This run uses the IHP SG13G2 PDK with a modified .lib file. The gates' delay, capacitance and power values were changed, so the results differ from those of the original IHP SG13G2. The other PDK files (.lef, .gds, wire RC) are unchanged.

--- config.mk ---
export PLATFORM = ihp-sg13g2
export DESIGN_NAME = linked_list_fifo_rr_drain
export DESIGN_NICKNAME = d
export VERILOG_FILES = /design/src/rtl/linked_list_fifo_rr_drain.sv
export SDC_FILE = /design/constraint.sdc
export NUM_CORES = 1
export LEC_CHECK = 0
export ABC_CLOCK_PERIOD_IN_PS = 3120
export BUFFER_PORTS_ARGS = -buffer_cell sg13g2_buf_2
export CAP_MARGIN = 20
export CORE_AREA = 24 24 115 118
export DETAILED_ROUTE_END_ITERATION = 16
export DIE_AREA = 0 0 139 142
export GPL_TIMING_DRIVEN = 1
export LIB_FILES = /design/modified/sg13g2_stdcell_typ_1p20V_25C.lib
export PLACE_DENSITY = 0.82
export SLEW_MARGIN = 20
export SYNTH_ARGS = -nofsm -noshare
export SYNTH_HDL_FRONTEND = slang
export SYNTH_SLANG_ARGS = --single-unit
--- constraint.sdc ---
create_clock -name clk -period 3.12 [get_ports clk]
set_input_delay 0.156 -clock clk [delete_from_list [all_inputs] [get_ports clk]]
set_output_delay 0.156 -clock clk [all_outputs]
set_load 0.1 [all_outputs]
--- src/rtl/linked_list_fifo_rr_drain.sv ---
// linked_list_fifo_rr_drain: round-robin, quantum-limited drain of a multi-queue FIFO onto a valid/ready stream
module linked_list_fifo_rr_drain #(
  parameter int WIDTH      = 8,
  parameter int DEPTH      = 32,
  parameter int FIFOS      = 8,
  parameter int QUANTUM    = 4,
  parameter int LOG2_FIFOS = $clog2(FIFOS),
  parameter int LOG2_DEPTH = $clog2(DEPTH)
) (
  input  logic                        clk,
  input  logic                        rst,
  input  logic [LOG2_DEPTH*FIFOS-1:0] fifo_count,
  input  logic [WIDTH-1:0]            fifo_q,
  output logic                        fifo_pop,
  output logic [LOG2_FIFOS-1:0]       fifo_pop_fifo,
  input  logic [FIFOS-1:0]            queue_en,
  output logic                        m_valid,
  input  logic                        m_ready,
  output logic [WIDTH-1:0]            m_data,
  output logic [LOG2_FIFOS-1:0]       m_fifo
);
  localparam int QW = $clog2(QUANTUM + 1);
  logic [LOG2_FIFOS-1:0] grant_q, grant_d, tag_q, tag_d, m_fifo_q, m_fifo_d, spare_fifo_q, spare_fifo_d;
  logic [LOG2_FIFOS-1:0] sel, idx;
  logic [QW-1:0]         qcnt_q, qcnt_d;
  logic [1:0]            occ_q, occ_d;
  logic                  inflight_q, inflight_d;
  logic [WIDTH-1:0]      m_data_q, m_data_d, spare_data_q, spare_data_d;
  logic [FIFOS-1:0]      elig;
  logic                  keep, acc, load, spare_load;
  for (genvar g = 0; g < FIFOS; g++) begin : g_elig
    assign elig[g] = queue_en[g] & (|fifo_count[(g+1)*LOG2_DEPTH-1 -: LOG2_DEPTH]);
  end
  // Descending scan so the nearest eligible queue after the grant wins; i=FIFOS wraps to the grant itself.
  always_comb begin
    keep = elig[grant_q] && (qcnt_q < QW'(QUANTUM));
    sel = grant_q;
    idx = '0;
    for (int i = FIFOS; i >= 1; i--) begin
      idx = LOG2_FIFOS'((int'(grant_q) + i) % FIFOS);
      if (elig[idx]) sel = idx;
    end
    if (keep) sel = grant_q;
  end
  always_comb begin
    acc = (occ_q != 2'd0) && m_ready;
    fifo_pop = rst && (|elig) && ((3'(occ_q) + 3'(inflight_q) - 3'(acc)) < 3'd2);
    fifo_pop_fifo = sel;
    grant_d = fifo_pop ? sel : grant_q;
    qcnt_d = !fifo_pop ? qcnt_q : keep ? qcnt_q + QW'(1) : QW'(1);
    tag_d = fifo_pop ? sel : tag_q;
    inflight_d = fifo_pop;
    occ_d = occ_q + {1'b0, inflight_q} - {1'b0, acc};
    load = acc || (occ_q == 2'd0 && inflight_q);
    m_data_d = !load ? m_data_q : (occ_q == 2'd2) ? spare_data_q : fifo_q;
    m_fifo_d = !load ? m_fifo_q : (occ_q == 2'd2) ? spare_fifo_q : tag_q;
    spare_load = inflight_q && ((occ_q == 2'd2) ? acc : (occ_q == 2'd1 && !acc));
    spare_data_d = spare_load ? fifo_q : spare_data_q;
    spare_fifo_d = spare_load ? tag_q : spare_fifo_q;
  end
  always_ff @(posedge clk or negedge rst) begin
    if (!rst) begin
      grant_q      <= '0;
      qcnt_q       <= '0;
      tag_q        <= '0;
      inflight_q   <= 1'b0;
      occ_q        <= 2'd0;
      m_data_q     <= '0;
      m_fifo_q     <= '0;
      spare_data_q <= '0;
      spare_fifo_q <= '0;
    end else begin
      grant_q      <= grant_d;
      qcnt_q       <= qcnt_d;
      tag_q        <= tag_d;
      inflight_q   <= inflight_d;
      occ_q        <= occ_d;
      m_data_q     <= m_data_d;
      m_fifo_q     <= m_fifo_d;
      spare_data_q <= spare_data_d;
      spare_fifo_q <= spare_fifo_d;
    end
  end
  assign m_valid = occ_q != 2'd0;
  assign m_data  = m_data_q;
  assign m_fifo  = m_fifo_q;
endmodule

--- ihp-sg13g2_excerpts/config.mk ---
# From ihp-sg13g2/config.mk (excerpt)
# A value set with ?= is a default, which the design's own settings replace.
export DONT_USE_CELLS += \
sg13g2_lgcp_1 \
sg13g2_sighold \
sg13g2_slgcp_1 \
sg13g2_dfrbp_2
export CORE_MARGIN ?= 17.5
export PLACE_DENSITY ?= 0.65
export MIN_ROUTING_LAYER    ?= Metal2
export MAX_ROUTING_LAYER    ?= Metal5
--- ihp-sg13g2_excerpts/tech.lef ---
# From ihp-sg13g2/lef/sg13g2_tech.lef (excerpt)
LAYER Metal1
  TYPE ROUTING ;
  DIRECTION HORIZONTAL ;
  PITCH 0.42 ;
  WIDTH 0.16 ;
END Metal1
LAYER Metal2
  TYPE ROUTING ;
  DIRECTION VERTICAL ;
  PITCH 0.48 ;
  WIDTH 0.20 ;
END Metal2
LAYER Metal3
  TYPE ROUTING ;
  DIRECTION HORIZONTAL ;
  PITCH 0.42 ;
  WIDTH 0.20 ;
END Metal3
LAYER Metal4
  TYPE ROUTING ;
  DIRECTION VERTICAL ;
  PITCH 0.48 ;
  WIDTH 0.20 ;
END Metal4
LAYER Metal5
  TYPE ROUTING ;
  DIRECTION HORIZONTAL ;
  PITCH 0.42 ;
  WIDTH 0.20 ;
END Metal5
# From ihp-sg13g2/lef/sg13g2_stdcell.lef (excerpt)
SITE CoreSite
  CLASS CORE ;
  SIZE 0.48 BY 3.78 ;
END CoreSite
--- ihp-sg13g2_excerpts/setRC.tcl ---
# From ihp-sg13g2/setRC.tcl (excerpt)
# Resistance in kohm and capacitance in pF, per um of wire. Final timing uses extracted values instead.
set_layer_rc -layer Metal2 -resistance 2.53519E-03 -capacitance 1.69121E-04
set_layer_rc -layer Metal3 -resistance 1.54329E-03 -capacitance 1.82832E-04
set_layer_rc -layer Metal4 -resistance 6.31424E-04 -capacitance 1.66454E-04
set_layer_rc -layer Metal5 -resistance 6.84051E-04 -capacitance 8.57431E-05
set_wire_rc -signal -resistance 2.07259E-03 -capacitance 1.73072E-04
set_wire_rc -clock -resistance 2.48603E-03 -capacitance 1.44812E-04
--- ihp-sg13g2_excerpts/modified/cells.lib ---
/* modified .lib: these are not the original PDK's values */
/* Excerpt of the modified library that the flow read. It holds, for a selection of cell families,
   the type with the most instances after synthesis of the first run. Some cells of the worst setup
   path after layout of the first run are included. Some of that path's arcs have their delay table,
   with only the index points near the path's slews and loads. The other tables are samples, cut to
   their first index points. Other cells, attributes and tables are omitted. */
/* /design/modified/sg13g2_stdcell_typ_1p20V_25C.lib (modified) */
library (sg13g2_stdcell_typ_1p20V_25C) {
  delay_model : table_lookup;
  capacitive_load_unit (1,pf);
  leakage_power_unit : "1pW";
  time_unit : "1ns";
  voltage_unit : "1V";
  nom_voltage : 1.2;
  power_lut_template (POWER_7x7ds1) {
    variable_1 : input_transition_time;
    variable_2 : total_output_net_capacitance;
  }
  lu_table_template (TIMING_DELAY_7x7ds1) {
    variable_1 : input_net_transition;
    variable_2 : total_output_net_capacitance;
  }
  power_lut_template (passive_POWER_7x1ds1) {
    variable_1 : input_transition_time;
  }
  cell (sg13g2_a21oi_1) {
    area : 9.072;
    cell_leakage_power : 84.713;
    pin (Y) {
      direction : "output";
      function : "!((A1*A2)+B1)";
      timing () {
        related_pin : "A1";
        timing_sense : negative_unate;
        timing_type : combinational;
        cell_rise (TIMING_DELAY_7x7ds1) {
          index_1 ("0.0186, 0.0966");
          index_2 ("0.001, 0.0234");
          values ( \
            "0.0788091, 0.300221", \
            "0.122048, 0.354752" \
          );
        }
      }
      internal_power () {
        related_pin : "B1";
        rise_power (POWER_7x7ds1) {
          index_1 ("0.0186, 0.0966");
          index_2 ("0.001, 0.0234, 0.039");
          values ( \
            "0.00227092, 0.00272402, 0.00268222", \
            "0.00221073, 0.00247201, 0.00252065" \
          );
        }
      }
    }
    pin (A1) {
      direction : "input";
      capacitance : 0.00241114;
      rise_capacitance : 0.00238874;
      fall_capacitance : 0.00243354;
    }
    pin (A2) {
      direction : "input";
      capacitance : 0.00243959;
      rise_capacitance : 0.00247666;
      fall_capacitance : 0.00240253;
    }
    pin (B1) {
      direction : "input";
      capacitance : 0.00230263;
      rise_capacitance : 0.00235904;
      fall_capacitance : 0.00224623;
    }
  }
  cell (sg13g2_and2_1) {
    area : 9.072;
    cell_leakage_power : 115.592;
    pin (X) {
      direction : "output";
      function : "(A*B)";
    }
    pin (A) {
      direction : "input";
      capacitance : 0.00249171;
      rise_capacitance : 0.00249348;
      fall_capacitance : 0.00248993;
    }
    pin (B) {
      direction : "input";
      capacitance : 0.0024854;
      rise_capacitance : 0.00253771;
      fall_capacitance : 0.00243309;
    }
  }
  cell (sg13g2_and3_1) {
    area : 12.7008;
    pin (X) {
      direction : "output";
      function : "(A*B*C)";
      timing () {
        related_pin : "C";
        timing_sense : positive_unate;
        timing_type : combinational;
        cell_fall (TIMING_DELAY_7x7ds1) {
          index_1 ("0.0186, 0.0966");
          index_2 ("0.001, 0.0234");
          values ( \
            "0.115438, 0.213439", \
            "0.179689, 0.27889" \
          );
        }
      }
    }
    pin (A) {
      direction : "input";
      capacitance : 0.00248501;
      rise_capacitance : 0.00247803;
      fall_capacitance : 0.00249197;
    }
    pin (B) {
      direction : "input";
      capacitance : 0.00246412;
      rise_capacitance : 0.0025054;
      fall_capacitance : 0.00242284;
    }
    pin (C) {
      direction : "input";
      capacitance : 0.00247203;
      rise_capacitance : 0.00252508;
      fall_capacitance : 0.00241898;
    }
  }
  cell (sg13g2_buf_1) {
    area : 7.2576;
    cell_leakage_power : 145.618;
    pin (X) {
      direction : "output";
      function : "A";
    }
    pin (A) {
      direction : "input";
      capacitance : 0.00208232;
      rise_capacitance : 0.00210931;
      fall_capacitance : 0.00205533;
    }
  }
  cell (sg13g2_buf_2) {
    area : 9.072;
    pin (X) {
      direction : "output";
      function : "A";
      timing () {
        related_pin : "A";
        timing_sense : positive_unate;
        timing_type : combinational;
        cell_rise (TIMING_DELAY_7x7ds1) {
          index_1 ("0.0966, 0.174, 0.3294");
          index_2 ("0.001, 0.0468, 0.078");
          values ( \
            "0.122496, 0.215787, 0.273056", \
            "0.15423, 0.249462, 0.306819", \
            "0.200158, 0.300929, 0.357352" \
          );
        }
      }
    }
    pin (A) {
      direction : "input";
      capacitance : 0.00240972;
      rise_capacitance : 0.00244996;
      fall_capacitance : 0.00236948;
    }
  }
  cell (sg13g2_dfrbpq_1) {
    area : 48.9888;
    cell_leakage_power : 581.988;
    pin (Q) {
      direction : "output";
      function : "IQ";
    }
    pin (CLK) {
      direction : "input";
      capacitance : 0.00221574;
      rise_capacitance : 0.00237548;
      fall_capacitance : 0.00202938;
      internal_power () {
        rise_power (passive_POWER_7x1ds1) {
          index_1 ("0.0186, 0.0966");
          values ( \
            "0.0129248, 0.0124728" \
          );
        }
      }
    }
    pin (D) {
      direction : "input";
      capacitance : 0.0011357;
      rise_capacitance : 0.00112762;
      fall_capacitance : 0.00114378;
    }
    pin (RESET_B) {
      direction : "input";
      capacitance : 0.00406933;
      rise_capacitance : 0.00407727;
      fall_capacitance : 0.0040627;
    }
    ff (IQ,IQN) {
      clear : "RESET_B'";
      clocked_on : "CLK";
      next_state : "D";
    }
  }
  cell (sg13g2_dfrbpq_2) {
    area : 50.8032;
    pin (Q) {
      direction : "output";
      function : "IQ";
      timing () {
        related_pin : "CLK";
        timing_sense : non_unate;
        timing_type : rising_edge;
        cell_fall (TIMING_DELAY_7x7ds1) {
          index_1 ("0.0186, 0.0966");
          index_2 ("0.001, 0.0468, 0.078");
          values ( \
            "0.310241, 0.426254, 0.491464", \
            "0.380134, 0.496014, 0.561294" \
          );
        }
      }
    }
    pin (CLK) {
      direction : "input";
      capacitance : 0.00222325;
      rise_capacitance : 0.00238326;
      fall_capacitance : 0.00203657;
    }
    pin (D) {
      direction : "input";
      capacitance : 0.00113862;
      rise_capacitance : 0.00113066;
      fall_capacitance : 0.00114659;
    }
    pin (RESET_B) {
      direction : "input";
      capacitance : 0.00410458;
      rise_capacitance : 0.00411286;
      fall_capacitance : 0.00409767;
    }
    ff (IQ,IQN) {
      clear : "RESET_B'";
      clocked_on : "CLK";
      next_state : "D";
    }
  }
  cell (sg13g2_inv_1) {
    area : 5.4432;
    cell_leakage_power : 54.8128;
    pin (Y) {
      direction : "output";
      function : "!(A)";
    }
    pin (A) {
      direction : "input";
      capacitance : 0.00206456;
      rise_capacitance : 0.00210182;
      fall_capacitance : 0.00202731;
    }
  }
  cell (sg13g2_inv_4) {
    area : 10.8864;
    pin (Y) {
      direction : "output";
      function : "!(A)";
      timing () {
        related_pin : "A";
        timing_sense : negative_unate;
        timing_type : combinational;
        cell_rise (TIMING_DELAY_7x7ds1) {
          index_1 ("0.0186, 0.0966, 0.174, 0.3294");
          index_2 ("0.001, 0.0936");
          values ( \
            "0.0292425, 0.147717", \
            "0.0543655, 0.221942", \
            "0.0664491, 0.280595", \
            "0.0804204, 0.371338" \
          );
        }
      }
    }
    pin (A) {
      direction : "input";
      capacitance : 0.00807919;
      rise_capacitance : 0.00822406;
      fall_capacitance : 0.00793426;
    }
  }
  cell (sg13g2_mux2_1) {
    area : 18.144;
    cell_leakage_power : 206.925;
    pin (X) {
      direction : "output";
      function : "(!S*A0)+(S*A1)";
      internal_power () {
        related_pin : "S";
        rise_power (POWER_7x7ds1) {
          index_1 ("0.0186, 0.0966");
          index_2 ("0.001, 0.0234");
          values ( \
            "0.00726142, 0.0075659", \
            "0.00718834, 0.00747738" \
          );
        }
      }
    }
    pin (A0) {
      direction : "input";
      capacitance : 0.00286397;
      rise_capacitance : 0.0029077;
      fall_capacitance : 0.00282022;
    }
    pin (A1) {
      direction : "input";
      capacitance : 0.00297115;
      rise_capacitance : 0.00301471;
      fall_capacitance : 0.00292759;
    }
    pin (S) {
      direction : "input";
      capacitance : 0.00520182;
      rise_capacitance : 0.00524949;
      fall_capacitance : 0.00515415;
    }
  }
  cell (sg13g2_mux4_1) {
    area : 38.1024;
    pin (X) {
      direction : "output";
      function : "(A0*(!S0*!S1))+(A1*(S0*!S1))+(A2*(!S0*S1))+(A3*(S0*S1))";
      timing () {
        related_pin : "A3";
        timing_sense : positive_unate;
        timing_type : combinational;
        cell_fall (TIMING_DELAY_7x7ds1) {
          index_1 ("0.0186, 0.0966");
          index_2 ("0.001, 0.0234");
          values ( \
            "0.187094, 0.275324", \
            "0.220429, 0.308505" \
          );
        }
      }
    }
    pin (A0) {
      direction : "input";
      capacitance : 0.00286587;
      rise_capacitance : 0.00291066;
      fall_capacitance : 0.00282109;
    }
    pin (A1) {
      direction : "input";
      capacitance : 0.00284253;
      rise_capacitance : 0.00288457;
      fall_capacitance : 0.00280051;
    }
    pin (A2) {
      direction : "input";
      capacitance : 0.00286448;
      rise_capacitance : 0.00290748;
      fall_capacitance : 0.00282148;
    }
    pin (A3) {
      direction : "input";
      capacitance : 0.00292809;
      rise_capacitance : 0.00296989;
      fall_capacitance : 0.00288629;
    }
    pin (S0) {
      direction : "input";
      capacitance : 0.00849624;
      rise_capacitance : 0.0101256;
      fall_capacitance : 0.00686691;
    }
    pin (S1) {
      direction : "input";
      capacitance : 0.00516859;
      rise_capacitance : 0.0052255;
      fall_capacitance : 0.00511168;
    }
  }
  cell (sg13g2_nand2_1) {
    area : 7.2576;
    cell_leakage_power : 71.4961;
    pin (Y) {
      direction : "output";
      function : "!(A*B)";
    }
    pin (A) {
      direction : "input";
      capacitance : 0.00285707;
      rise_capacitance : 0.00289836;
      fall_capacitance : 0.00281578;
    }
    pin (B) {
      direction : "input";
      capacitance : 0.00294834;
      rise_capacitance : 0.00306507;
      fall_capacitance : 0.0028316;
    }
  }
  cell (sg13g2_nand4_1) {
    area : 10.8864;
    pin (Y) {
      direction : "output";
      function : "!(A*B*C*D)";
      timing () {
        related_pin : "D";
        timing_sense : negative_unate;
        timing_type : combinational;
        cell_fall (TIMING_DELAY_7x7ds1) {
          index_1 ("0.0966, 0.174");
          index_2 ("0.001, 0.0234");
          values ( \
            "0.195829, 0.521973", \
            "0.2277, 0.564185" \
          );
        }
      }
    }
    pin (A) {
      direction : "input";
      capacitance : 0.00284232;
      rise_capacitance : 0.00287345;
      fall_capacitance : 0.00281118;
    }
    pin (B) {
      direction : "input";
      capacitance : 0.00298024;
      rise_capacitance : 0.00307591;
      fall_capacitance : 0.00288455;
    }
    pin (C) {
      direction : "input";
      capacitance : 0.00299878;
      rise_capacitance : 0.00310704;
      fall_capacitance : 0.00289052;
    }
    pin (D) {
      direction : "input";
      capacitance : 0.00296935;
      rise_capacitance : 0.00309006;
      fall_capacitance : 0.00284865;
    }
  }
  cell (sg13g2_nor2_1) {
    area : 7.2576;
    cell_leakage_power : 69.6557;
    pin (Y) {
      direction : "output";
      function : "!(A+B)";
      timing () {
        related_pin : "A";
        timing_sense : negative_unate;
        timing_type : combinational;
        cell_rise (TIMING_DELAY_7x7ds1) {
          index_1 ("0.0186, 0.0966, 0.174");
          index_2 ("0.001, 0.0234, 0.039");
          values ( \
            "0.0608245, 0.25073, 0.380909", \
            "0.0951354, 0.295858, 0.426475", \
            "0.113779, 0.335234, 0.467518" \
          );
        }
      }
    }
    pin (A) {
      direction : "input";
      capacitance : 0.00270621;
      rise_capacitance : 0.00268084;
      fall_capacitance : 0.00273157;
    }
    pin (B) {
      direction : "input";
      capacitance : 0.00259796;
      rise_capacitance : 0.00266357;
      fall_capacitance : 0.00253235;
    }
  }
  cell (sg13g2_o21ai_1) {
    area : 9.072;
    cell_leakage_power : 94.98;
    pin (Y) {
      direction : "output";
      function : "!((A1+A2)*B1)";
      timing () {
        related_pin : "A1";
        timing_sense : negative_unate;
        timing_type : combinational;
        cell_rise (TIMING_DELAY_7x7ds1) {
          index_1 ("0.0186, 0.0966");
          index_2 ("0.001, 0.0234");
          values ( \
            "0.082215, 0.275061", \
            "0.117278, 0.314919" \
          );
        }
      }
    }
    pin (A1) {
      direction : "input";
      capacitance : 0.00276467;
      rise_capacitance : 0.00284063;
      fall_capacitance : 0.00268871;
    }
    pin (A2) {
      direction : "input";
      capacitance : 0.00273929;
      rise_capacitance : 0.00289258;
      fall_capacitance : 0.002586;
    }
    pin (B1) {
      direction : "input";
      capacitance : 0.0026319;
      rise_capacitance : 0.00270569;
      fall_capacitance : 0.0025581;
    }
  }
  cell (sg13g2_or2_1) {
    area : 9.072;
    cell_leakage_power : 143.619;
    pin (X) {
      direction : "output";
      function : "(A+B)";
      timing () {
        related_pin : "A";
        timing_sense : positive_unate;
        timing_type : combinational;
        cell_rise (TIMING_DELAY_7x7ds1) {
          index_1 ("0.0186, 0.0966");
          index_2 ("0.001, 0.0234");
          values ( \
            "0.0817317, 0.177394", \
            "0.135619, 0.232041" \
          );
        }
      }
    }
    pin (A) {
      direction : "input";
      capacitance : 0.00244406;
      rise_capacitance : 0.00243471;
      fall_capacitance : 0.00245341;
    }
    pin (B) {
      direction : "input";
      capacitance : 0.00227415;
      rise_capacitance : 0.00232547;
      fall_capacitance : 0.00222282;
    }
  }
  cell (sg13g2_xnor2_1) {
    area : 14.5152;
    cell_leakage_power : 169.447;
    pin (Y) {
      direction : "output";
      function : "!(A^B)";
      timing () {
        related_pin : "A";
        timing_sense : non_unate;
        timing_type : combinational;
        cell_rise (TIMING_DELAY_7x7ds1) {
          index_1 ("0.174, 0.3294, 0.6408");
          index_2 ("0.001, 0.0234");
          values ( \
            "0.12678, 0.31535", \
            "0.156006, 0.378255", \
            "0.192863, 0.479351" \
          );
        }
      }
    }
    pin (A) {
      direction : "input";
      capacitance : 0.00528448;
      rise_capacitance : 0.00531568;
      fall_capacitance : 0.00525328;
    }
    pin (B) {
      direction : "input";
      capacitance : 0.00478301;
      rise_capacitance : 0.00480303;
      fall_capacitance : 0.00476299;
    }
  }
}
The following results are with the modified .lib, not the original.
# Word level (Yosys, flattened, before mapping)
# Index checks and enable logic that the tools add are counted.
# W data, S select, Z words.
# op_classes
n_addsub,13
mul,0
div_mod_pow,0
order_cmp,11
n_eq_ne,2
n_shift,0
n_mux,31
bitwise_logic,8
n_reduce_logical,20
# ops
operator,n
$reduce_or A5 Y1,8
$lt A3 B4 Y1 const B,9
$mux W3,11
$bmux W1 S3,9
$add A3 B3 Y3 const B,4
$mux W1,10
$add A3 B1 Y3 const B,3
$and A1 B1 Y1,8
$mux W8,1
$reduce_or A8 Y1,1
$logic_and A1 B1 Y1,7
$add A3 B2 Y3 const B,2
$add A2 B1 Y3,1
$lt A3 B2 Y1 const B,1
$lt A3 B3 Y1 const B,1
$sub A3 B1 Y3,1
$add A2 B1 Y2,1
$eq A2 B1 Y1 const B,1
$eq A2 B2 Y1 const B,1
$logic_not A2 Y1,1
$reduce_bool A2 Y1,1
$sub A2 B1 Y2,1
$logic_not A1 Y1,1
$logic_or A1 B1 Y1,1
# totals
ff_bits,31
latch_bits,0
ramBits,0
rom_bits,0
out_inout_bits,16
memories,0

# Logic depth before layout (Yosys ltp)
# Gate-level depths: netlist of the first run.
# logic_depth
depth_word,13
mapped_depth,9

# Least setup slack after synthesis of the first run
# No wires, ideal clock.
# synth_timing
path_type,register to register
from,register inflight_q
to,register tag_q[0]
setup_ns,0.264
arrival_time_ns,2.712
slack_ns,0.144
path_stages_with_launch,8
synth_period_minus_slack_ns,2.976
cell_sequence,dfrbpq_1 -> nand2b_1 -> a21oi_1 -> o21ai_1 -> nor2_1 -> inv_1 -> a221oi_1 -> xnor2_1
# synth_between
elab_chain_len,4
# synth_rtl
element,line_no,source
from (decl),27,"logic inflight_q, inflight_d;"
from (signal assigned),76,inflight_q <= inflight_d;
$add A2 B1 Y3,47,fifo_pop = rst && (|elig) && ((3'(occ_q) + 3'(inflight_q) - 3'(acc)) < 3'd2);
$sub A3 B1 Y3,47,
$lt A3 B2 Y1,47,
$logic_and A1 B1 Y1,47,
via fifo_pop,14,"output logic fifo_pop,"
to (signal assigned),75,tag_q <= tag_d;
to (decl),23,"logic [LOG2_FIFOS-1:0] grant_q, grant_d, tag_q, tag_d, m_fifo_q, m_fifo_d, spare_fifo_q, spare_fifo_d;"
# The timed path passes the listed nets, and every way through them passes these cells.
# A chain may end at the register's enable or synchronous reset.

# Use of the excerpt's cells after synthesis of the first run
# synth_cell_usage
cell,n,total_area_um2
a21oi_1,32,290.3
dfrbpq_1,31,1518.7
nor2_1,27,196.0
o21ai_1,24,217.7
nand2_1,19,137.9
inv_1,18,98.0
mux2_1,16,290.3
mux4_1,13,495.3
and2_1,13,117.9
buf_1,8,58.1
buf_2,7,63.5
xnor2_1,5,72.6
and3_1,4,50.8
nand4_1,4,43.5
or2_1,3,27.2
inv_4,1,10.9
other types (16),54,763.8
all cells,279,4452.5

# Cell delays on the worst setup path of the routed design of the first run
# Loads are pin plus wire capacitance. Wire resistance can move a delay away from a plain table lookup.
# layout_path_start
path_type,register to output
launch_clk_at_ns,0.2870
# layout_arcs
cell,pins,edges,wire_delay_in_ns,input_slew_ns,output_load_pF,cell_delay_ns
dfrbpq_2,CLK -> Q,rise -> fall,0.0000,0.0462,0.0358,0.4228
inv_4,A -> Y,fall -> rise,0.0006,0.1253,0.0399,0.1359
buf_2,A -> X,rise -> rise,0.0009,0.1133,0.0443,0.2176
mux2_2,S -> X,rise -> fall,0.0007,0.1307,0.0158,0.2486
mux4_1,A3 -> X,fall -> fall,0.0001,0.0667,0.0117,0.2497
and3_1,C -> X,fall -> fall,0.0001,0.0706,0.0032,0.1679
o21ai_1,A1 -> Y,fall -> rise,0.0000,0.0393,0.0084,0.1554
nand4_1,D -> Y,rise -> fall,0.0000,0.1572,0.0071,0.3115
xnor2_1,A -> Y,fall -> rise,0.0001,0.2150,0.0182,0.2863
buf_16,A -> X,rise -> rise,0.0002,0.2568,0.1043,0.2073
# layout_capture
arrival_time_ns,2.6949
t_required_ns,2.9640
slack_ns,0.2691

The following results are with the modified .lib, not the original.
==> results of run 1 <==
[sequential cells by signal (all words and copies together) (netlist names)]
register,cells
m_fifo,3
spare_data_q,8
spare_fifo_q,3
occ_q,2
inflight_q,1
tag_q,3
m_data,8
qcnt_q,3
[power breakdown]
group          total, uW  switching, uW  internal, uW
combinational       1570            987           579
clock                171           76.9          94.0
sequential          1020           80.8           936
total               2750           1140          1610
[synth_stat cells (2+ instances only)]
cell type	instances	share of area, %
dfrbpq_1	31	34
buf_2	7	1.4
nor2_1	27	4.4
and3_1	4	1.1
mux4_1	13	11
buf_8	2	1.1
nand3_1	4	0.82
a21o_1	9	2.6
or4_1	2	0.65
inv_1	18	2.2
and2_1	13	2.6
nand2b_1	6	1.2
buf_1	8	1.3
mux2_1	16	6.5
a221oi_1	7	2.3
nand2_1	19	3.1
buf_4	3	0.98
or2_1	3	0.61
nor4_2	6	2.9
nand4_1	4	0.98
a21oi_1	32	6.5
a22oi_1	2	0.49
xnor2_1	5	1.6
nor3_1	3	0.61
mux2_2	5	2.2
o21ai_1	24	4.9
[metal layers]
metal	up-vias	track usage (%)	share of wire (%)
Metal4	0	0	2.9
Metal3	52	9.70	40
Metal1	1216	-	-
Metal5	-	0	0
Metal2	1031	19.5	57
[kinds of logic after synthesis]
| family | synth area share, % |
|---|---|
| and+or+nand+nor | 20.3 |
| AOI/OAI and AO/OA | 16.7 |
| buffers and inverters | 7.38 |
| muxes | 19.9 |
| DFF | 34.1 |
| xor gates and xnor gates | 1.63 |
[area by class of cell]
cell class,count,area (um^2)
clock buffers,10,140
fillers,414,2920
inverters,20,122
multi-input cells,208,2610
flip-flops and latches,31,1520
repair buffers,100,918
[path summary, 6_finish.rpt]
| path | end | slack, ns | cells past startpoint |
|---|---|---|---|
| min in group asynchronous | spare_data_q[1] | 0.23 | 1 |
| max | fifo_pop_fifo[1] | 0.27 | 9 |
| min reg2reg | qcnt_q[1] | 0.53 | 1 |
| max in group asynchronous | m_data[5] | 2.25 | 3 |
| min | spare_data_q[3] | 0.13 | 2 |
| max reg2reg | tag_q[0] | 0.65 | 7 |
[per-stage QoR]
step,utilization (%),instances,power [uW],instance area [um^2]
after floorplan,-,279,2190,4450
after global placement,62.6,359,2540,5150
after detailed placement,62.6,359,2580,5150
after CTS,64.3,369,2750,5290
after global routing,64.5,369,2910,5310
final,64.5,369,2750,5310
[repair_timing]
| item | in CTS | in global routing |
|---|---|---|
| endpoints found under the setup margin | 0 | 3 |
| resized for setup | 0 | 6 |
| endpoints found under the hold margin | 0 | 0 |
[cell usage in the layout, fill, tap and decap left out, types with 9 or more instances in the layout]
| cell type | netlist | final |
|---|---|---|
| a21oi_1 | 32 | 32 |
| mux4_1 | 13 | 13 |
| inv_1 | 18 | 17 |
| dfrbpq_1 | 31 | 30 |
| and2_1 | 13 | 13 |
| buf_1 | 8 | 22 |
| buf_2 | 7 | 77 |
| a21o_1 | 9 | 9 |
| mux2_1 | 16 | 16 |
| buf_4 | 3 | 9 |
| o21ai_1 | 24 | 24 |
| nor2_1 | 27 | 27 |
| nand2_1 | 19 | 19 |
[worst max-delay path, delay by kind of cell, from the launching register on]
| family | cells | cell delay (ns) |
|---|---|---|
| simple gates | 2 | 0.48 |
| mux | 2 | 0.50 |
| xor+xnor | 1 | 0.29 |
| flops | 1 | 0.42 |
| compound gates | 1 | 0.16 |
| buf+inv | 3 | 0.57 |
==> results_dict.tcl, run 1 <==
set metrics [dict create \
    outcome "finished, final reports clean" \
    ys_seq_elements 31 \
    worst_slack_ns 0.269 \
    worst_pin_slew_ns 0.462 \
    htreeDepth 3 \
    ios 75 \
    fp-row-count 24 \
    max_freq_ghz 0.351 \
    drc 0 \
    finalHoldViolCount 0 \
    start_kind "flip-flop" \
    die_area_um2 19700 \
    portBuffers 74 \
    grt_pass1_vias 2363 \
    dieWidth_um 139 \
    critPathArrivalTime_ns 2.69 \
    powerDensity_nw_per_um2 519 \
    hold_buffers 0 \
    path_cells "inv_4, buf_2, mux2_2, mux4_1, and3_1, o21ai_1, nand4_1, xnor2_1, buf_16" \
    ant_nets 0 \
    setup_viol 0 \
    cts_setup_buffers 0 \
    netlist_area_um2 4450 \
    antenna_found_initial 0 \
    wl_metal4_um 286 \
    syn_to_final_growth_pct 19.2 \
    clk_pin_slew_ns 0.05 \
    path_class "flip-flop to primary output" \
    slew_headroom_pct 81.6 \
    via_count 2299 \
    timing.final.crit_share_pct 91.4 \
    drv_fanout 0 \
    clockBufferDepth 2 \
    crit_fanout 8 \
    clock-sinks 31 \
    tritoncts "built" \
    critical_path_required_ns 2.96 \
    max_stage_delay_ns 0.42 \
    taps 0 \
    synth_seq_area_share_pct 34.1 \
    clk_latency_ns 0.29 \
    drt-total-wl_mm 9.73 \
    finClkSkew_ns 0.00525 \
    synth_cells 279 \
    cts_root_buf "buf_4" \
    p_leak_uw 0.208 \
    maxCapViolations 0 \
    routabilityCongestion 0.534 \
    wl_metal3_mm 3.88 \
    initial_core_util_pct 54.1 \
    pre_cts_slack_ns 0.414 \
    viasPerCell 6.23 \
    grt_pass1_wl_mm 15.5 \
    fin_hold_ws_ns 0.126 \
    grt_max_degree 9 \
    period_needed_ns 2.85 \
    metal2_length_mm 5.56 \
    fin_nets 429 \
    avgSynthCellArea_um2 16.0 \
    synth_ff_type "dfrbpq_1" \
    rr_startpoint "tag_q[2]" \
    diodes 0 \
    irDropWorstVdd_mv 4.64 \
    worstHoldPathType "input pin to flip-flop" \
    drive_above_1_share_pct 28.2 \
    hold_start "fifo_q[3]" \
    worstSetupEndpointType "primary output" \
    cts-buffers-inserted 9 \
    rsz0062_at_grt "false" \
    core-area_um2 8230 \
    die_h_um 142 \
    synth_fp_nets 338 \
    critPathSlowestCell "dfrbpq_2" \
    drt_iter0_drc 190 \
    dpl.hpwl_mm 8.15 \
    routedWlPerCell_um 26.4 \
    ys_warn_count 1 \
    synth_cell_types 32 \
    grt.overflow.total 0 \
    grt_use_total_pct 6.98 \
    critPathLaunch "tag_q[0]" \
    tns_ns 0 \
    drt-pass1-iter-count 4 \
    slew_viol_final 0 \
]
Note: power is estimated with default switching activity, not from simulation.
==> inputs of run 2 (changes only) <==
==> config.mk (replaced) <==
export PLATFORM = ihp-sg13g2
export DESIGN_NAME = linked_list_fifo_rr_drain
export DESIGN_NICKNAME = d
export VERILOG_FILES = /design/src/rtl/linked_list_fifo_rr_drain.sv
export SDC_FILE = /design/constraint.sdc
export NUM_CORES = 1
export LEC_CHECK = 0
export ABC_AREA = 1
export ABC_CLOCK_PERIOD_IN_PS = 3120
export BUFFER_PORTS_ARGS = -buffer_cell sg13g2_buf_4
export CAP_MARGIN = 20
export CORE_AREA = 24 24 111 114
export DETAILED_ROUTE_END_ITERATION = 16
export DIE_AREA = 0 0 135 138
export GPL_TIMING_DRIVEN = 1
export LIB_FILES = /design/modified/sg13g2_stdcell_typ_1p20V_25C.lib
export PLACE_DENSITY = 0.81
export SLEW_MARGIN = 20
export SYNTH_ARGS = -nofsm -noshare
export SYNTH_HDL_FRONTEND = slang
export SYNTH_SLANG_ARGS = --single-unit
The following results are with the modified .lib, not the original.
==> run 2 against run 1 <==
  * Sequential cell count did not move
  * Maximum frequency fell by 1.0%
  * Synthesized cell count grew 13%
  * Routed wire length shrank 7.2%
  * Critical path depth rose by 5
  * Critical endpoint unchanged
==> results_dict.tcl, run 2 <==
set metrics [dict create \
    die_h_um 138 \
    grt_use_total_pct 6.72 \
    clk_pin_slew_ns 0.05 \
    finalHoldViolCount 0 \
    start_kind "flip-flop" \
    synth_ff_type "dfrbpq_1" \
    antenna_found_initial 0 \
    tritoncts "built" \
    synth_seq_area_share_pct 39.1 \
    path_class "flip-flop to primary output" \
    yosysMostFrequentCell "nor2_1" \
    r2r-end "tag_q[2]" \
    worst_pin_slew_ns 0.593 \
    instances_no_fill 416 \
    clock-sinks 31 \
    dpl.hpwl_mm 7.51 \
    worstSetupEndpointType "primary output" \
    synth_cell_types 25 \
    netlist_area_um2 3880 \
    htreeDepth 3 \
    drive_above_1_share_pct 28.1 \
    outcome "finished, final reports clean" \
    multiInputGateArea_um2 2100 \
    hold_start "fifo_q[7]" \
    drv_fanout 0 \
    grt_pass1_wl_mm 14.1 \
    period_needed_ns 2.88 \
    die_area_um2 18600 \
    fillers 391 \
    syn_to_final_growth_pct 36.0 \
    drt_iter0_drc 181 \
    yosysTopAreaCell "dfrbpq_1" \
    finClkSkew_ns 0.00451 \
    maxCapViolations 0 \
    synth_xor_area_share_pct 3.37 \
    ys_warn_count 1 \
    fp-row-count 23 \
    ys_seq_elements 31 \
    synth-simple-area-share_pct 31.9 \
    initial_core_util_pct 51.4 \
    synth_fp_nets 374 \
    min_delay_path_depth 3 \
    diodes 0 \
    portBuffers 74 \
    reg2reg_slack_ns 0.39 \
    avgSynthCellArea_um2 12.3 \
    cts-buffers-inserted 9 \
    grt_max_degree 9 \
    wl_metal4_um 197 \
    max_freq_ghz 0.347 \
    crit_fanout 6 \
    synth_area_leaders "dfrbpq_1, nor2_1, o21ai_1, nand2_1, a21oi_1" \
    timing.final.crit_share_pct 92.3 \
    slew_headroom_pct 76.3 \
    clockBufferDepth 2 \
    via_count 2265 \
    placedCellCount 396 \
    cts_root_buf "buf_4" \
    synth_compound_area_share_pct 16.8 \
    rr_startpoint "tag_q[0]" \
    holdPathEnd "spare_data_q[7]" \
    clk_latency_ns 0.30 \
    slew_viol_final 0 \
    metal2_length_mm 5.61 \
    synth_comb_area_leader "simple AND/OR/NAND/NOR gates" \
    tns_ns 0 \
    wl_metal3_mm 3.22 \
    fin_nets 470 \
    setup_viol 0 \
    routabilityCongestion 0.486 \
    viasPerCell 5.44 \
    drc 0 \
    critical_path_required_ns 2.96 \
    critPathArrivalTime_ns 2.72 \
    final_common_cell "buf_4" \
    dieWidth_um 135 \
    worstHoldPathType "input pin to flip-flop" \
    grt_pass1_vias 2260 \
    yosys-top-cells-count "nor2_1, o21ai_1, nand2_1" \
    core-area_um2 7550 \
    grt.overflow.total 0 \
    routedWlPerCell_um 21.7 \
    ios 75 \
    ff_latch_area_um2 1520 \
    ff2ff_path_depth 15 \
    synth_mux_area_share_pct 0.468 \
    layout_common_cells "buf_4, nor2_1, o21ai_1" \
    synth_cells 315 \
    netlist.area_leader.share_pct 39.1 \
    ant_nets 0 \
    taps 0 \
    drt-total-wl_mm 9.03 \
    drt-pass1-iter-count 4 \
]
-- run 2: changes by cell type in the layout (fill, tap and decap cells not counted), moves of 10 or more --
cell,before,now
nor2_1,27,71
inv_1,17,37
buf_4,9,82
mux2_1,16,1
nor2_2,0,12
a21oi_1,32,22
mux4_1,13,0
nand2_1,19,34
o21ai_1,24,50
buf_2,77,3
and2_1,13,0
-- run 2: per-layer routing --
metal / up-vias / GRT usage, % / share of wire [%]
Metal1: 1230 / - / -
Metal2: 992 / 18.6 / 62
Metal3: 41 / 9.26 / 36
Metal4: 2 / 0 / 2.2
Metal5: - / 0 / 0.055
-- run 2: area by class of cell --
| class | count | area share, % |
|---|---|---|
| Clock buffer | 10 | 2.65 |
| Inverter | 37 | 4.30 |
| Sequential cell | 31 | 28.8 |
| Clock inverter | 6 | 0.619 |
| Multi-Input combinational cell | 237 | 39.8 |
| Timing Repair Buffer | 95 | 23.8 |
-- run 2: cells by family after synthesis --
kind of cell,after synthesis
compound gates,72
xor+xnor,9
buf+inv,47
flops,31
mux,1
simple gates,155
-- run 2: per-stage QoR --
step / util, % / hold slack (ns) / cell area (um^2) / setup slack (ns)
final: 69.8 / 0.133 / 5270 / 0.240
after detailed placement: 66.2 / 0.456 / 5000 / 0.501
after CTS: 68.5 / 0.126 / 5170 / 0.131
after global placement: 66.2 / 0.449 / 5000 / 0.513
after global routing: 69.8 / 0.120 / 5270 / -0.0152
after floorplan: - / 0.322 / 3900 / -0.0599
-- run 2: how the worst max path moves through the flow --
stage,start,end,slack (ns),cells past startpoint
floorplan,tag_q[1],tag_q[2],-0.06,15
global placement,tag_q[1],fifo_pop_fifo[1],0.51,13
detailed placement,tag_q[1],fifo_pop_fifo[1],0.50,13
CTS,tag_q[1],fifo_pop_fifo[1],0.13,13
global route,tag_q[1],fifo_pop_fifo[1],-0.02,14
finish,tag_q[0],fifo_pop_fifo[1],0.24,14
-- run 2: worst max-delay path, cell delays in order (launching register included) --
cell	delay, ns
dfrbpq_2	0.40
inv_4	0.11
nor2_2	0.10
nor2_2	0.15
inv_4	0.11
nor3_1	0.21
or2_1	0.20
nor2_1	0.08
nor2b_2	0.13
nand3_1	0.19
nor2_1	0.14
o21ai_1	0.12
xnor2_1	0.16
inv_1	0.08
buf_4	0.23
-- run 2: timing repair --
action | in CTS | in global routing
resized for setup | 0 | 15
setup buffers | 0 | 4
hold buffers | 0 | 0
setup endpoints to repair | 0 | 4
Power of run 2 is not shown: default switching activity piles up to over one toggle a cycle in this logic, so the estimate is an artifact.
==> inputs of run 3 (changes only) <==
--- a/config.mk
+++ b/config.mk
@@ -9,12 +9,12 @@
 export ABC_CLOCK_PERIOD_IN_PS = 3120
 export BUFFER_PORTS_ARGS = -buffer_cell sg13g2_buf_4
 export CAP_MARGIN = 20
-export CORE_AREA = 24 24 111 114
+export CORE_AREA = 24 24 124 103
 export DETAILED_ROUTE_END_ITERATION = 16
-export DIE_AREA = 0 0 135 138
+export DIE_AREA = 0 0 148 127
 export GPL_TIMING_DRIVEN = 1
 export LIB_FILES = /design/modified/sg13g2_stdcell_typ_1p20V_25C.lib
-export PLACE_DENSITY = 0.81
+export PLACE_DENSITY = 0.8
 export SLEW_MARGIN = 20
 export SYNTH_ARGS = -nofsm -noshare
 export SYNTH_HDL_FRONTEND = slang
The following results are with the modified .lib, not the original.
==> run 3 against run 2 <==
  * Via count rose by 1.1%
  * Cell count rose by 0.24%
  * Sequential share of layout area barely moved
  * Die area rose by 0.89%
  * Worst hold slack improved by 0.013 ns
  * Global-route usage fell by 0.093 points
  * Register-to-register slack improved by 0.02 ns
  * Critical path depth rose by 2
  * Maximum frequency fell by 1.7%
  * Critical path type unchanged
  * Critical endpoint is now fifo_pop_fifo[0]
  * Highest routed layer is now Metal4
==> results_dict.tcl, run 3 (same netlist as run 2, synthesis figures left out) <==
set metrics [dict create \
    wl_metal3_mm 3.76 \
    pre_cts_slack_ns 0.458 \
    worst_slack_ns 0.191 \
    final_common_cell "buf_4" \
    hold_start "fifo_q[7]" \
    grt_max_degree 9 \
    taps 0 \
    fillers 371 \
    viasPerCell 5.49 \
    die_h_um 127 \
    via_count 2290 \
    layout_common_cells "buf_4, nor2_1, o21ai_1" \
    fp-row-count 20 \
    diodes 0 \
    grt.overflow.total 0 \
    path_class "flip-flop to primary output" \
    crit_fanout 6 \
    critPathSlowestCell "dfrbpq_2" \
    dieWidth_um 148 \
    die_area_um2 18800 \
    worstSetupEndpointType "primary output" \
    grt_pass1_wl_mm 14.0 \
    ios 75 \
    wl_metal4_um 183 \
    drt-pass1-iter-count 4 \
    drive_above_1_share_pct 28.5 \
    drc 0 \
    rr_startpoint "tag_q[0]" \
    antenna_found_initial 0 \
    finClkSkew_ns 0.00632 \
    max_stage_delay_ns 0.40 \
    slew_viol_final 0 \
    metal2_length_mm 5.11 \
    timing.final.crit_share_pct 93.9 \
    syn_to_final_growth_pct 36.1 \
    initial_core_util_pct 51.4 \
    drv_fanout 0 \
    critical_path_required_ns 2.96 \
    start_kind "flip-flop" \
    clk_latency_ns 0.29 \
    period_needed_ns 2.93 \
    routedWlPerCell_um 21.7 \
    routabilityCongestion 0.549 \
    worst_pin_slew_ns 0.472 \
    fin_nets 471 \
    grt_use_total_pct 6.63 \
    clock-sinks 31 \
    finalHoldViolCount 0 \
    grt_pass1_vias 2294 \
    path_cells "buf_1, buf_2, nor3_1, nor2_1, nor2b_1, o21ai_1, o21ai_1, nor2_1, nor2b_1, nor2b_1, nor2b_1, nor2b_1, o21ai_1, xnor2_1, inv_1, buf_8" \
    cts-buffers-inserted 9 \
    portBuffers 74 \
    dpl.hpwl_mm 7.68 \
    worstHoldPathType "input pin to flip-flop" \
    max_freq_ghz 0.341 \
    cts_root_buf "buf_4" \
    maxCapViolations 0 \
    setup_viol 0 \
    outcome "finished, final reports clean" \
    drt-total-wl_mm 9.06 \
    fin_hold_ws_ns 0.147 \
    ant_nets 0 \
    critPathArrivalTime_ns 2.77 \
    critPathLaunch "tag_q[0]" \
    placedCellCount 397 \
    clk_pin_slew_ns 0.05 \
    tritoncts "built" \
    cp_top_family "simple AND/OR/NAND/NOR gates" \
    crit_buf_inv 4 \
    htreeDepth 3 \
    drt_iter0_drc 196 \
    core-area_um2 7550 \
    clockBufferDepth 2 \
    instances_no_fill 417 \
    cp_common_cell "nor2b_1" \
    slew_headroom_pct 81.2 \
]
run 3: cell count changes in the layout (fill, tap and decap cells not counted), sizes merged:
| cell | delta |
|---|---|
| buf | +1 |
run 3: final cells by class:
| type | count | area (um^2) | share of cell area [%] |
|---|---|---|---|
| multi-input combinational | 237 | 2100 | 39.7 |
| sequential | 31 | 1520 | 28.8 |
| timing repair buffer | 96 | 1260 | 23.9 |
| inverter | 37 | 227 | 4.30 |
| clock buffer | 10 | 140 | 2.65 |
| clock inverter | 6 | 32.7 | 0.619 |
run 3: routing by layer:
metal / part of all wire, % / global-route usage (%) / vias to the layer above
Metal1: - / - / 1231
Metal5: 0 / 0 / -
Metal4: 2.0 / 0 / 0
Metal3: 42 / 10.4 / 47
Metal2: 56 / 17.0 / 1012
run 3: worst paths after layout:
check	depth (start not counted)	slack (ns)	endpoint
min in group asynchronous	1	0.19	m_data[2]
min	3	0.15	spare_data_q[7]
max	16	0.19	fifo_pop_fifo[0]
max in group asynchronous	3	2.23	spare_fifo_q[1]
min reg2reg	2	0.55	m_data[7]
max reg2reg	16	0.41	tag_q[0]
run 3: worst register-to-register path, stage by stage (launching register included):
cell and delay, ns:
dfrbpq_2 0.40, buf_1 0.15, buf_2 0.16, nor3_1 0.24, nor2_1 0.12, nor2b_1 0.14
o21ai_1 0.15, o21ai_1 0.10, nor2_1 0.10, nor2b_1 0.10, nor2b_1 0.07, nor2b_1 0.09
nor2b_1 0.07, o21ai_1 0.14, xnor2_1 0.15, buf_1 0.12, o21ai_1 0.14
run 3: timing repair:
action / 4_1_cts / 5_1_grt
setup buffers: 0 / 4
hold buffers: 0 / 0
endpoints found under the setup margin: 0 / 3
resized for setup: 0 / 16
run 3: metrics by stage:
step / util [%] / cell area [um^2] / TNS, ns
2_1_floorplan: - / 3900 / -0.0599
5_1_grt: 69.9 / 5280 / -0.0162
4_1_cts: 68.6 / 5180 / 0
6_report: 69.9 / 5280 / 0
3_3_place_gp: 66.3 / 5010 / 0
3_5_place_dp: 66.3 / 5010 / 0
Power of run 3 is left out for the same reason.
